File: src/rtl/operand_fetch_pkg.sv
// operand_fetch_pkg
//   Shared defaults and types for the operand fetch / issue stage.
//   Contents:
//     DEF_NREG, DEF_DW, DEF_AW : default register count, data width, address width
//     STALL_SAT                : saturation value of the hazard-stall counter
//     state_e                  : output-slot state {EMPTY, FULL}
package operand_fetch_pkg;

    localparam int DEF_NREG = 16;
    localparam int DEF_DW   = 16;
    localparam int DEF_AW   = 4;

    localparam logic [15:0] STALL_SAT = 16'hFFFF;

    typedef enum logic {
        EMPTY = 1'b0,
        FULL  = 1'b1
    } state_e;

endpackage

File: src/rtl/reg_scoreboard.sv
// reg_scoreboard
//   Per-register busy (pending write) vector with combinational hazard lookup.
//   Ports:
//     clk, rst                      : clock, synchronous active-high reset
//     set_en / set_addr             : mark a register pending (instruction issued)
//     clr_en / clr_addr             : writeback completed for a register
//     flush_clr_en / flush_clr_addr : flushed instruction releases its destination
//     rs_addr, rt_addr, dst_addr    : lookup addresses
//     rs_busy, rt_busy, dst_busy    : busy bit of each lookup address
//     busy                          : full busy vector
module reg_scoreboard
    import operand_fetch_pkg::*;
#(
    parameter int NREG = DEF_NREG,
    parameter int AW   = DEF_AW
) (
    input  logic            clk,
    input  logic            rst,
    input  logic            set_en,
    input  logic [AW-1:0]   set_addr,
    input  logic            clr_en,
    input  logic [AW-1:0]   clr_addr,
    input  logic            flush_clr_en,
    input  logic [AW-1:0]   flush_clr_addr,
    input  logic [AW-1:0]   rs_addr,
    input  logic [AW-1:0]   rt_addr,
    input  logic [AW-1:0]   dst_addr,
    output logic            rs_busy,
    output logic            rt_busy,
    output logic            dst_busy,
    output logic [NREG-1:0] busy
);

    logic [NREG-1:0] busy_q;
    logic [NREG-1:0] busy_d;

    always_comb begin
        // NOTE: every always_comb output gets a default first so no path
        // leaves it unassigned, which would otherwise infer a latch.
        busy_d = busy_q;
        if (clr_en) begin
            busy_d[clr_addr] = 1'b0;
        end
        if (flush_clr_en) begin
            busy_d[flush_clr_addr] = 1'b0;
        end
        // Set is applied last so a new issue wins over a same-cycle clear.
        if (set_en) begin
            busy_d[set_addr] = 1'b1;
        end
    end

    always_ff @(posedge clk) begin
        // NOTE: sequential state uses non-blocking assignments so every flop
        // samples the pre-edge values regardless of statement order.
        if (rst) begin
            busy_q <= '0;
        end else begin
            busy_q <= busy_d;
        end
    end

    assign busy     = busy_q;
    assign rs_busy  = busy_q[rs_addr];
    assign rt_busy  = busy_q[rt_addr];
    assign dst_busy = busy_q[dst_addr];

endmodule

File: src/rtl/operand_fetch.sv
// operand_fetch
//   Register-read and issue stage. Holds the architectural register file and
//   the busy scoreboard, stalls decoded instructions on RAW/WAW hazards and
//   presents operands to execute through a one-entry output slot.
//   Optional feature: define OPERAND_FETCH_FWD_EN to forward same-cycle
//   writeback data into the operands (and to resolve busy sources with it).
//   Ports:
//     clk, rst                          : clock, synchronous active-high reset
//     in_valid/in_ready                 : decoded instruction handshake
//     in_rs, in_rt, in_use_rs, in_use_rt: source addresses and use flags
//     in_wr_en, in_dst                  : destination write flag and address
//     out_valid/out_ready               : operand handshake to execute
//     out_a, out_b, out_dst, out_wr_en  : issued operands and destination
//     wb_en, wb_addr, wb_data           : writeback port (sole register writer)
//     flush                             : kills the held output instruction
//     busy                              : scoreboard vector
//     stall_cnt                         : saturating hazard-stall cycle count
module operand_fetch
    import operand_fetch_pkg::*;
#(
    parameter int NREG = DEF_NREG,
    parameter int DW   = DEF_DW,
    parameter int AW   = DEF_AW
) (
    input  logic            clk,
    input  logic            rst,
    input  logic            in_valid,
    output logic            in_ready,
    input  logic [AW-1:0]   in_rs,
    input  logic [AW-1:0]   in_rt,
    input  logic            in_use_rs,
    input  logic            in_use_rt,
    input  logic            in_wr_en,
    input  logic [AW-1:0]   in_dst,
    output logic            out_valid,
    input  logic            out_ready,
    output logic [DW-1:0]   out_a,
    output logic [DW-1:0]   out_b,
    output logic [AW-1:0]   out_dst,
    output logic            out_wr_en,
    input  logic            wb_en,
    input  logic [AW-1:0]   wb_addr,
    input  logic [DW-1:0]   wb_data,
    input  logic            flush,
    output logic [NREG-1:0] busy,
    output logic [15:0]     stall_cnt
);

    state_e          state_q, state_d;
    logic [DW-1:0]   out_a_q, out_a_d;
    logic [DW-1:0]   out_b_q, out_b_d;
    logic [AW-1:0]   out_dst_q, out_dst_d;
    logic            out_wr_en_q, out_wr_en_d;
    logic [15:0]     stall_cnt_q, stall_cnt_d;
    logic [DW-1:0]   regs_q [NREG];
    logic [DW-1:0]   regs_d [NREG];

    logic            rs_busy, rt_busy, dst_busy;
    logic            rs_fwd, rt_fwd;
    logic            hazard;
    logic            accept;
    logic            flush_clr_en;
    logic [DW-1:0]   rs_val, rt_val;

    reg_scoreboard #(
        .NREG (NREG),
        .AW   (AW)
    ) u_scoreboard (
        .clk            (clk),
        .rst            (rst),
        .set_en         (accept && in_wr_en),
        .set_addr       (in_dst),
        .clr_en         (wb_en),
        .clr_addr       (wb_addr),
        .flush_clr_en   (flush_clr_en),
        .flush_clr_addr (out_dst_q),
        .rs_addr        (in_rs),
        .rt_addr        (in_rt),
        .dst_addr       (in_dst),
        .rs_busy        (rs_busy),
        .rt_busy        (rt_busy),
        .dst_busy       (dst_busy),
        .busy           (busy)
    );

`ifdef OPERAND_FETCH_FWD_EN
    // A source matching the same-cycle writeback takes the new data and is
    // no longer waiting on that register.
    assign rs_fwd = wb_en && (wb_addr == in_rs);
    assign rt_fwd = wb_en && (wb_addr == in_rt);
`else
    assign rs_fwd = 1'b0;
    assign rt_fwd = 1'b0;
`endif

    assign rs_val = rs_fwd ? wb_data : regs_q[in_rs];
    assign rt_val = rt_fwd ? wb_data : regs_q[in_rt];

    // WAW uses the registered busy bit only: a same-cycle writeback to in_dst
    // must not let a second writer slip in ahead of the cleared scoreboard.
    assign hazard = (in_use_rs && rs_busy && !rs_fwd)
                 || (in_use_rt && rt_busy && !rt_fwd)
                 || (in_wr_en && dst_busy);

    assign in_ready     = !flush && ((state_q == EMPTY) || out_ready) && !hazard;
    assign accept       = in_valid && in_ready;
    assign flush_clr_en = flush && (state_q == FULL) && out_wr_en_q;

    always_comb begin
        state_d     = state_q;
        out_a_d     = out_a_q;
        out_b_d     = out_b_q;
        out_dst_d   = out_dst_q;
        out_wr_en_d = out_wr_en_q;
        stall_cnt_d = stall_cnt_q;
        regs_d      = regs_q;

        if (flush) begin
            state_d = EMPTY;
        end else if (accept) begin
            state_d     = FULL;
            out_a_d     = in_use_rs ? rs_val : '0;
            out_b_d     = in_use_rt ? rt_val : '0;
            out_dst_d   = in_dst;
            out_wr_en_d = in_wr_en;
        end else if ((state_q == FULL) && out_ready) begin
            state_d = EMPTY;
        end

        if (wb_en) begin
            regs_d[wb_addr] = wb_data;
        end

        if (in_valid && !flush && hazard && (stall_cnt_q != STALL_SAT)) begin
            stall_cnt_d = stall_cnt_q + 16'd1;
        end
    end

    always_ff @(posedge clk) begin
        if (rst) begin
            state_q     <= EMPTY;
            out_a_q     <= '0;
            out_b_q     <= '0;
            out_dst_q   <= '0;
            out_wr_en_q <= 1'b0;
            stall_cnt_q <= '0;
            // NOTE: the register file is architecturally zero after reset, so
            // it is cleared here like any other flop rather than left as RAM.
            for (int i = 0; i < NREG; i++) begin
                regs_q[i] <= '0;
            end
        end else begin
            state_q     <= state_d;
            out_a_q     <= out_a_d;
            out_b_q     <= out_b_d;
            out_dst_q   <= out_dst_d;
            out_wr_en_q <= out_wr_en_d;
            stall_cnt_q <= stall_cnt_d;
            regs_q      <= regs_d;
        end
    end

    assign out_valid = (state_q == FULL);
    assign out_a     = out_a_q;
    assign out_b     = out_b_q;
    assign out_dst   = out_dst_q;
    assign out_wr_en = out_wr_en_q;
    assign stall_cnt = stall_cnt_q;

endmodule

File: config.mk
export PLATFORM = ihp-sg13g2
export DESIGN_NAME = operand_fetch
export DESIGN_NICKNAME = d
export VERILOG_FILES = /design/src/rtl/operand_fetch_pkg.sv /design/src/rtl/reg_scoreboard.sv /design/src/rtl/operand_fetch.sv
export SDC_FILE = /design/constraint.sdc
export NUM_CORES = 1
export LEC_CHECK = 0
export ABC_AREA = 0
export BUFFER_PORTS_ARGS = -buffer_cell sg13g2_buf_2
export CAP_MARGIN = 10
export CORE_UTILIZATION = 28
export DETAILED_ROUTE_END_ITERATION = 7
export PLACE_DENSITY = 0.5
export SYNTH_ARGS = -nofsm -noshare
export SYNTH_HDL_FRONTEND = slang
export SYNTH_HIERARCHICAL = 1
export SYNTH_SLANG_ARGS = --single-unit
File: constraint.sdc
create_clock -name clk -period 1.69 [get_ports clk]
set_input_delay 0.169 -clock clk [delete_from_list [all_inputs] [get_ports clk]]
set_output_delay 0.169 -clock clk [all_outputs]
set_load 0.05 [all_outputs]
Word level (Yosys, flattened, before mapping)
Index checks and enable logic that the tools add are counted.

Register bits after elaboration: 326. Input port bits: 41. Output and inout port bits: 71. Logic and storage cells: 100.

$add $sub $neg: 1. $lt $le $gt $ge: 12. Equal/unequal tests: 1. Mux-type cells: 28. Bitwise logic cells: 10. Reductions and logical operators: 25.

Operator list (count): 256-bit bitwise mux (1); 16-bit 2-to-1 mux (10); 16-bit binary-select mux with 4-bit select (2); 16-bit demux with 4-bit select (1); 16-bit bitwise AND (2); 16-bit inverter (2); 4-bit by 5-bit less-than comparator with 1-bit output (second input constant) (5); 1-bit logical AND (17); 16-bit by 1-bit adder with 16-bit output (second input constant) (1); 16-bit inequality test (second input constant) (1); 16-bit OR (1); 5-bit greater-or-equal comparator (second input constant) (3); 4-bit inverter with 5-bit output (3); 1-bit binary-select mux with 4-bit select (3); 1-bit demux with 4-bit select (3); 4-bit by 1-bit greater-or-equal comparator with 1-bit output (second input constant) (3); 1-bit 2-to-1 mux (8); 5-bit by 1-bit less-than comparator with 1-bit output (second input constant) (1); 1-bit logical OR (3); 1-bit logical NOT (2); 1-bit inverter (2); 2-bit AND reduction (1); 2-bit nonzero test (1); 2-bit OR reduction (1).

Longest topological paths before layout
Gate-level depths: netlist of run 1.

Depth after elaboration: 11. Gate-level depth with buffers: 13.

Modules after synthesis
Netlist of run 1, hierarchy kept.

Modules (own cells, without submodules): operand_fetch (times used 1, cells each 1711, area each 31594.8 um2, sequential area each 15186.5 um2); reg_scoreboard (times used 1, cells each 142, area each 2418.6 um2, sequential area each 783.8 um2).

Worst setup path before layout of run 1
No wires, ideal clock.

Path type: reg-to-reg. From: reg u_scoreboard.busy_q[15], in the netlist u_scoreboard/busy[15]. To: reg u_scoreboard.busy_q[14], in the netlist u_scoreboard/busy[14]. Library setup time: 126 ps. Arrival time: 1657 ps. Required time: 1564 ps. Setup slack: -93 ps. Cell stages (with the launch flop): 13. Path buffers: 2. Cell sequence: dfrbpq_1 -> mux4_1 -> mux4_1 -> a22oi_1 -> buf_4 -> and4_1 -> buf_8 -> nand2_1 -> inv_1 -> inv_1 -> nor3_1 -> nand3_1 -> a21oi_1.

Cells in the longest elaborated chain, start to end: 10. Elaborated cells on any way between the ends: 16. Those cells by class: mux (7); reduce/logical (9).

RTL lines: start, declared (RTL line reg_scoreboard.sv:34) `logic [NREG-1:0] busy_q;`; start signal, assigned (RTL line reg_scoreboard.sv:59) `busy_q <= busy_d;`; 1-bit binary-select mux with 4-bit select (RTL line reg_scoreboard.sv:65) `assign rt_busy = busy_q[rt_addr];`; 1-bit 2-to-1 mux (not written as such) (RTL line reg_scoreboard.sv:65); named net rt_busy (RTL line operand_fetch.sv:58) `logic rs_busy, rt_busy, dst_busy;`; 1-bit logical AND (RTL line operand_fetch.sv:102) `|| (in_use_rt && rt_busy && !rt_fwd)`; 1-bit logical OR (RTL line operand_fetch.sv:102); 1-bit logical OR (RTL line operand_fetch.sv:103) `|| (in_wr_en && dst_busy);`; 1-bit logical NOT (RTL line operand_fetch.sv:105) `assign in_ready = !flush && ((state_q == EMPTY) || out_ready) && !hazard;`; 1-bit logical AND (RTL line operand_fetch.sv:105); 1-bit logical AND (RTL line operand_fetch.sv:106) `assign accept = in_valid && in_ready;`; 1-bit logical AND (RTL line operand_fetch.sv:71) `.set_en (accept && in_wr_en),`; 16-bit 2-to-1 mux (RTL line reg_scoreboard.sv:48) `if (set_en) begin`.

The timed path passes the listed nets, and every way through them passes these cells. The select of a mux whose other input is x is not followed. A chain may end at the register's enable or synchronous reset.

Final worst setup path of run 1
From: reg u_scoreboard.busy_q[9], in the netlist u_scoreboard/busy[9]. To: reg out_b_q[6], in the netlist out_b[6].

Cells in the longest elaborated chain, start to end: 9. Elaborated cells on any way between the ends: 15. Those cells by class: mux (6); reduce/logical (9).

RTL lines: 1-bit binary-select mux with 4-bit select (RTL line reg_scoreboard.sv:64) `assign rs_busy = busy_q[rs_addr];`; 1-bit 2-to-1 mux (not written as such) (RTL line reg_scoreboard.sv:64); named net rs_busy (RTL line operand_fetch.sv:58); 1-bit logical AND (RTL line operand_fetch.sv:101) `assign hazard = (in_use_rs && rs_busy && !rs_fwd)`; 1-bit logical OR (RTL line operand_fetch.sv:102); 1-bit logical OR (RTL line operand_fetch.sv:103); 1-bit logical NOT (RTL line operand_fetch.sv:105); 1-bit logical AND (RTL line operand_fetch.sv:105); 1-bit logical AND (RTL line operand_fetch.sv:106); 2-bit AND reduction (no source line); end signal, assigned (RTL line operand_fetch.sv:155) `out_b_q <= out_b_d;`; end, declared (RTL line operand_fetch.sv:51) `logic [DW-1:0] out_b_q, out_b_d;`.

The timed path passes the listed nets, and every way through them passes these cells. The select of a mux whose other input is x is not followed.

==> impl_metrics.env, run 1 <==
export IMPL_report_final_slew_viol_count=0
export IMPL_pwr_share_seq_pct=54.8
export IMPL_drtIter0Drc=974
export IMPL_pin_count_of_the_biggest_net_entering_global_routing=9
export IMPL_rows=91
export IMPL_routed_wl_metal3_um=41200
export IMPL_insertedDiodeCount=0
export IMPL_post_placement_worst_setup_slack_ns=-0.221
export IMPL_effective_utilization_at_floorplan_pct=28.4
export IMPL_final_period_minus_worst_setup_slack_ns=1.74
export IMPL_worstHoldPathType="in -> reg"
export IMPL_crit_buf_inv=2
export IMPL_grt_antenna_before_repair=0
export IMPL_reg2reg_depth=9
export IMPL_detail_route_vias_per_cell=6.24
export IMPL_route_top_layer_used="Metal5"
export IMPL_pins_over_their_fanout_limit=0
export IMPL_synth_warnings=4
export IMPL_overall_routed_net_length_um=91100
export IMPL_avgRoutedWirePerCell_um=37.3
export IMPL_place_detailed_hpwl_um=70100
export IMPL_dr_total_vias=15200
export IMPL_p_per_area_nw_per_um2=472
export IMPL_drive_above_1_share_pct=13.8
export IMPL_status="finished, violations left"
export IMPL_cts_buffers=50
export IMPL_crit_path_start_kind="flop"
export IMPL_actual_slew_at_the_worst_max_slew_pin_ns=0.447
export IMPL_die_x_um=384
export IMPL_tritoncts="done"
export IMPL_synthesis_instances=1853
export IMPL_worstPathRequired_ns=1.86
export IMPL_die_height_um=384
export IMPL_clock_tree_root_cell="sg13g2_buf_16"
export IMPL_cp_slowest_cell="sg13g2_and4_2"
export IMPL_htree_levels=3
export IMPL_p_switching_uw=3270
export IMPL_grt_setup_unrepaired="true"
export IMPL_period_share_pct=103
export IMPL_most_common_layout_cells="579 x sg13g2_nand2_1, 326 x sg13g2_tiehi, 310 x sg13g2_dfrbpq_1"
export IMPL_synth_flop_cell="sg13g2_dfrbpq_1"
export IMPL_ant_nets=0
export IMPL_leading_cell_type_in_the_layout_fill_and_taps_excluded="sg13g2_nand2_1"
export IMPL_synthesized_area_per_cell_um2=18.4
export IMPL_postLayoutSetupSlackWorst_ns=-0.0527
export IMPL_power_uw=19300
export IMPL_ff2ff_setup_slack_ns=-0.05
export IMPL_globalRouteTotalUtil_pct=7.91
export IMPL_worst_setup_path_end_kind="flop"
export IMPL_synth_area_um2=34000
export IMPL_drt_metal2_wl_um=47500
export IMPL_number_of_filler_instances_in_the_final_layout=7680
export IMPL_critPathCapture="out_b[6]"
export IMPL_clkSlewWorstSetupHoldPaths_ns=0.02
export IMPL_final_hold_violation_count=0
export IMPL_finalClockSkew_ns=0.00745
export IMPL_synth_seq_area_share_pct=47.0
export IMPL_dp_cells=2357
export IMPL_drc_errors=0
export IMPL_count_of_state_elements_after_synthesis=326
export IMPL_io_buffer_count=111
export IMPL_synth_top_cell_by_area="sg13g2_dfrbpq_1"
export IMPL_grt_first_pass_wirelength_um=130000
export IMPL_ff_latch_area_um2=16000
export IMPL_hold_slack_ns=0.0681
export IMPL_multi_input_area_um2=15900
export IMPL_worstSkewPairLatency_ns=0.29
export IMPL_num_tap_cells=0
export IMPL_final_nets=2477
export IMPL_crit_reg2reg_launch="u_scoreboard/busy[9]"
export IMPL_leakage_uw=5.11
export IMPL_swShare_pct=16.9
export IMPL_synth_area_leaders="sg13g2_dfrbpq_1 47%, sg13g2_mux4_1 16%, sg13g2_nand2_1 13%, sg13g2_a21oi_1 7.6%, sg13g2_mux2_1 3.4%"
export IMPL_distinct_cells_synth=36
export IMPL_die_area_um2=147000
export IMPL_irDropWorstVdd_v=0.0211
export IMPL_clock_sinks=326
export IMPL_critical_path_top_delay_family="simple AND/OR/NAND/NOR gates"
export IMPL_top_ports=112
export IMPL_setup_violations_final=25
export IMPL_timing_slew_headroom_pct=82.2
export IMPL_netlist_area_leader_share_pct=47.0
export IMPL_timing_max_cap_violations=0
export IMPL_layout_cells_non_filler=2442
export IMPL_capture_point_of_the_worst_reg_to_reg_path="out_b[6]"
export IMPL_overflow=0
export IMPL_via_count_of_the_first_global_routing_pass=15400
export IMPL_crit_path_start="u_scoreboard/busy[9]"
export IMPL_power_report_internal_total_uw=16100
export IMPL_power_frac_clock_pct=38.6
export IMPL_instance_count_on_the_critical_path=9
export IMPL_cp_data_arrival_time_ns=1.91
export IMPL_area_growth_pct=20.5
export IMPL_wl_metal4_um=2290
export IMPL_timing_fmax_ghz=0.574
export IMPL_failed_checks="setup timing"
export IMPL_globalplace_congestion=0.479
export IMPL_worst_setup_path_type="reg -> reg"
export IMPL_cts_root_to_sink_buffers=3
export IMPL_critical_path_peak_fanout=6
export IMPL_first_pass_iters=5
export IMPL_cp_slowest_stage_delay_ns=0.27
export IMPL_timing_critical_path_cells="mux4_1 -> mux4_1 -> a22oi_1 -> and4_1 -> buf_8 -> and4_2 -> buf_4 -> a22oi_1 -> nand2_1"
export IMPL_core_area_um2=120000
export IMPL_pwr_share_comb_pct=6.5
state kept, by name, summed over array words and instances, names as in the netlist:
register,flops
stall_cnt,16
regs_q,256
out_b,16
u_scoreboard/busy,16
out_wr_en,1
out_a,16
out_valid,1
out_dst,4
power groups by stage:
stage	Combinational [µW]	Sequential, µW	Clock, µW
after floorplan	877	10700	0
after global placement	1220	10700	0
after detailed placement	1220	10700	0
after CTS	1240	10600	7530
after global routing	1350	10600	7800
final	1270	10600	7470
worst min path at each step:
stage,from,endpoint,slack (ns),cells after the start
after floorplan,rst,u_scoreboard/busy[10],0.22,1
after global placement,stall_cnt[6],stall_cnt[6],0.29,2
after detailed placement,out_b[2],out_b[2],0.29,2
after CTS,wb_data[11],regs_q[43],0.004,3
after global routing,wb_data[11],regs_q[43],0.01,3
final,wb_data[2],regs_q[18],0.07,3
layer usage:
layer / vias up / GRT usage, %
Metal1: 7705 / -
Metal2: 7164 / 19.1
Metal3: 370 / 13.0
Metal4: 10 / 0.0740
Metal5: - / 0
synthesized netlist by cell type (4+ instances only):
| master | n |
|---|---|
| sg13g2_a21oi_1 | 285 |
| sg13g2_a22oi_1 | 32 |
| sg13g2_and2_1 | 4 |
| sg13g2_and3_1 | 5 |
| sg13g2_and4_1 | 5 |
| sg13g2_buf_1 | 76 |
| sg13g2_buf_2 | 84 |
| sg13g2_buf_4 | 29 |
| sg13g2_buf_8 | 16 |
| sg13g2_dfrbpq_1 | 326 |
| sg13g2_inv_1 | 13 |
| sg13g2_mux2_1 | 64 |
| sg13g2_mux4_1 | 144 |
| sg13g2_nand2_1 | 607 |
| sg13g2_nand2b_1 | 8 |
| sg13g2_nand3_1 | 42 |
| sg13g2_nand3b_1 | 9 |
| sg13g2_nand4_1 | 10 |
| sg13g2_nor2_1 | 25 |
| sg13g2_nor2b_1 | 13 |
| sg13g2_nor3_1 | 12 |
| sg13g2_nor4_2 | 4 |
| sg13g2_or2_1 | 13 |
| sg13g2_or3_1 | 4 |
| sg13g2_xnor2_1 | 5 |
cells by family (layout without fill, tap and decap cells):
group | after synthesis | count (layout) | share of synthesized area, %
and+or+nand+nor | 770 | 770 | 17.7
DFF | 326 | 326 | 47.0
AOI/OAI and AO/OA | 322 | 322 | 8.81
buffers and inverters | 220 | 485 | 6.68
muxes | 208 | 208 | 19.5
xor gates and xnor gates | 5 | 5 | 0.213
other | 2 | 326 | 0.0427
per-stage QoR:
step	area (µm²)	utilization, %	TNS [ns]
2_1_floorplan	36400	-	-0.0332
6_report	41000	34.2	-0.375
3_3_place_gp	37800	31.6	-4.50
5_1_grt	41000	34.2	-4.27
4_1_cts	40700	34.0	-0.665
3_5_place_dp	37800	31.6	-6.52
what timing repair did:
action / CTS / global route
hold buffers: 1 / 0
endpoints found under the setup margin: 38 / 52
cloned: 0 / 0
pin swaps: 11 / 24
gates resized for setup: 31 / 36
setup buffers: 19 / 7
endpoints found under the hold margin: 1 / 0
worst min-delay path: stages:
cell and delay (ns):
sg13g2_buf_2 0.06, sg13g2_nand2_1 0.03, sg13g2_a21oi_1 0.05
layout make-up:
type / instances / area share (%)
inverter: 13 / 0.204
multi-input combinational: 1305 / 38.9
clock buffer: 57 / 6.31
sequential: 326 / 39.1
tie: 326 / 5.77
timing repair buffer: 414 / 9.72
clock inverter: 1 / 0.0177
Power figures use the tool's default switching activity.
==> run 2, diff against run 1 <==
==> constraint.sdc (replaced) <==
create_clock -name clk -period 1.69 [get_ports clk]
set_input_delay 0.2535 -clock clk [delete_from_list [all_inputs] [get_ports clk]]
set_output_delay 0.2535 -clock clk [all_outputs]
set_load 0.05 [all_outputs]
==> impl_metrics.env, run 2 (synthesized netlist as in run 1, its figures left out) <==
export IMPL_avgRoutedWirePerCell_um=37.1
export IMPL_clkSlewWorstSetupHoldPaths_ns=0.03
export IMPL_detail_route_vias_per_cell=6.23
export IMPL_overall_routed_net_length_um=90200
export IMPL_finalClockSkew_ns=0.00647
export IMPL_actual_slew_at_the_worst_max_slew_pin_ns=0.406
export IMPL_globalplace_congestion=0.462
export IMPL_final_period_minus_worst_setup_slack_ns=1.74
export IMPL_most_common_layout_cells="581 x sg13g2_nand2_1, 326 x sg13g2_tiehi, 310 x sg13g2_dfrbpq_1"
export IMPL_via_count_of_the_first_global_routing_pass=15400
export IMPL_post_route_util_pct=34.3
export IMPL_ant_nets=0
export IMPL_routed_wl_metal3_um=40000
export IMPL_cts_buffers=50
export IMPL_drtIter0Drc=781
export IMPL_insertedDiodeCount=0
export IMPL_report_final_slew_viol_count=0
export IMPL_die_height_um=384
export IMPL_num_tap_cells=0
export IMPL_first_pass_iters=4
export IMPL_place_detailed_hpwl_um=70300
export IMPL_grt_first_pass_wirelength_um=129000
export IMPL_worst_setup_path_type="reg -> reg"
export IMPL_cp_slowest_stage_delay_ns=0.23
export IMPL_largest_register_ffs=256
export IMPL_leading_cell_type_in_the_layout_fill_and_taps_excluded="sg13g2_nand2_1"
export IMPL_cts_root_to_sink_buffers=3
export IMPL_clock_tree_root_cell="sg13g2_buf_16"
export IMPL_clock_sinks=326
export IMPL_crit_path_start_kind="flop"
export IMPL_failed_checks="setup timing"
export IMPL_dr_total_vias=15200
export IMPL_drive_above_1_share_pct=14.3
export IMPL_pins_over_their_fanout_limit=0
export IMPL_postLayoutSetupSlackWorst_ns=-0.0478
export IMPL_die_x_um=384
export IMPL_critical_path_peak_fanout=8
export IMPL_wl_metal4_um=1880
export IMPL_timing_max_cap_violations=0
export IMPL_htree_levels=3
export IMPL_period_share_pct=103
export IMPL_timing_fmax_ghz=0.575
export IMPL_cp_slowest_cell="sg13g2_dfrbpq_2"
export IMPL_grt_setup_unrepaired="true"
export IMPL_pin_count_of_the_biggest_net_entering_global_routing=9
export IMPL_worstSkewPairLatency_ns=0.29
export IMPL_worstHoldPathType="in -> reg"
export IMPL_tritoncts="done"
export IMPL_irDropWorstVdd_v=0.0217
export IMPL_final_hold_violation_count=0
export IMPL_ff2ff_setup_slack_ns=-0.05
export IMPL_globalRouteTotalUtil_pct=7.83
export IMPL_cp_data_arrival_time_ns=1.90
export IMPL_p_per_area_nw_per_um2=471
export IMPL_leakage_uw=5.11
export IMPL_top_ports=112
export IMPL_drc_errors=0
export IMPL_area_growth_pct=20.6
export IMPL_final_nets=2469
export IMPL_io_buffer_count=111
export IMPL_status="finished, violations left"
export IMPL_core_area_um2=120000
export IMPL_effective_utilization_at_floorplan_pct=28.4
export IMPL_largest_register="regs_q"
export IMPL_hold_slack_ns=0.133
export IMPL_timing_slew_headroom_pct=83.8
export IMPL_die_area_um2=147000
export IMPL_setup_violations_final=22
export IMPL_timing_setup_tns_ns=-0.461
export IMPL_worstPathRequired_ns=1.86
export IMPL_timing_critical_path_cells="mux4_1 -> mux4_1 -> a22oi_1 -> buf_1 -> buf_1 -> nand4_1 -> buf_4 -> nor4_2 -> buf_8 -> buf_16 -> a22oi_1 -> nand2_1"
export IMPL_cts_hold_buffers_added=0
export IMPL_overflow=0
export IMPL_worst_setup_path_end_kind="flop"
export IMPL_drt_metal2_wl_um=48200
export IMPL_grt_antenna_before_repair=0
export IMPL_rows=91
## run 2: power breakdown
part           internal, µW  switching, µW
registers             10600           45.7
clock network          4900           2500
logic                   616            667
total                 16100           3220
## run 2: layout make-up
class | instances | area [µm²]
clock inverter | 1 | 7.26
timing repair buffer | 406 | 4060
inverter | 13 | 83.5
fill | 7700 | 78700
tie | 326 | 2370
sequential | 326 | 16000
multi-input combinational | 1305 | 15900
clock buffer | 57 | 2590
## run 2: worst paths after layout
path,cells after the start,startpoint,endpoint
worst max-delay path,12,u_scoreboard/busy[1],out_b[8]
worst min-delay path,2,flush,out_valid
worst max register to register,12,u_scoreboard/busy[1],out_b[8]
worst min register to register,2,out_b[3],out_b[3]
## run 2: layer usage
metal	global-route usage [%]	vias to the layer above	share of wire, %
Metal1	-	7681	-
Metal2	19.3	7206	53
Metal3	12.5	271	44
Metal4	0.0768	6	2.1
Metal5	0	-	0.075
## run 2: repair_timing
action | CTS | global route
gates resized for setup | 41 | 28
gates cloned | 0 | 0
setup buffers | 15 | 6
pin swaps | 27 | 31
endpoints found under the setup margin | 48 | 53
## run 2: per-stage QoR
stage	total power [µW]	std cells	setup WS [ns]	cell area, µm²
after floorplan	11600	2177	-0.000709	36400
after global placement	11900	2358	-0.219	37900
after detailed placement	11900	2358	-0.269	37900
after CTS	19400	2431	-0.0637	40900
after global routing	19700	2434	-0.170	41000
final	19300	2434	-0.0478	41000
## run 2: critical path, delay by kind of cell (launching register included)
kind	cells	cell delay, ns
simple gates	3	0.30
mux	2	0.39
flops	1	0.23
compound gates	2	0.18
buf+inv	5	0.52
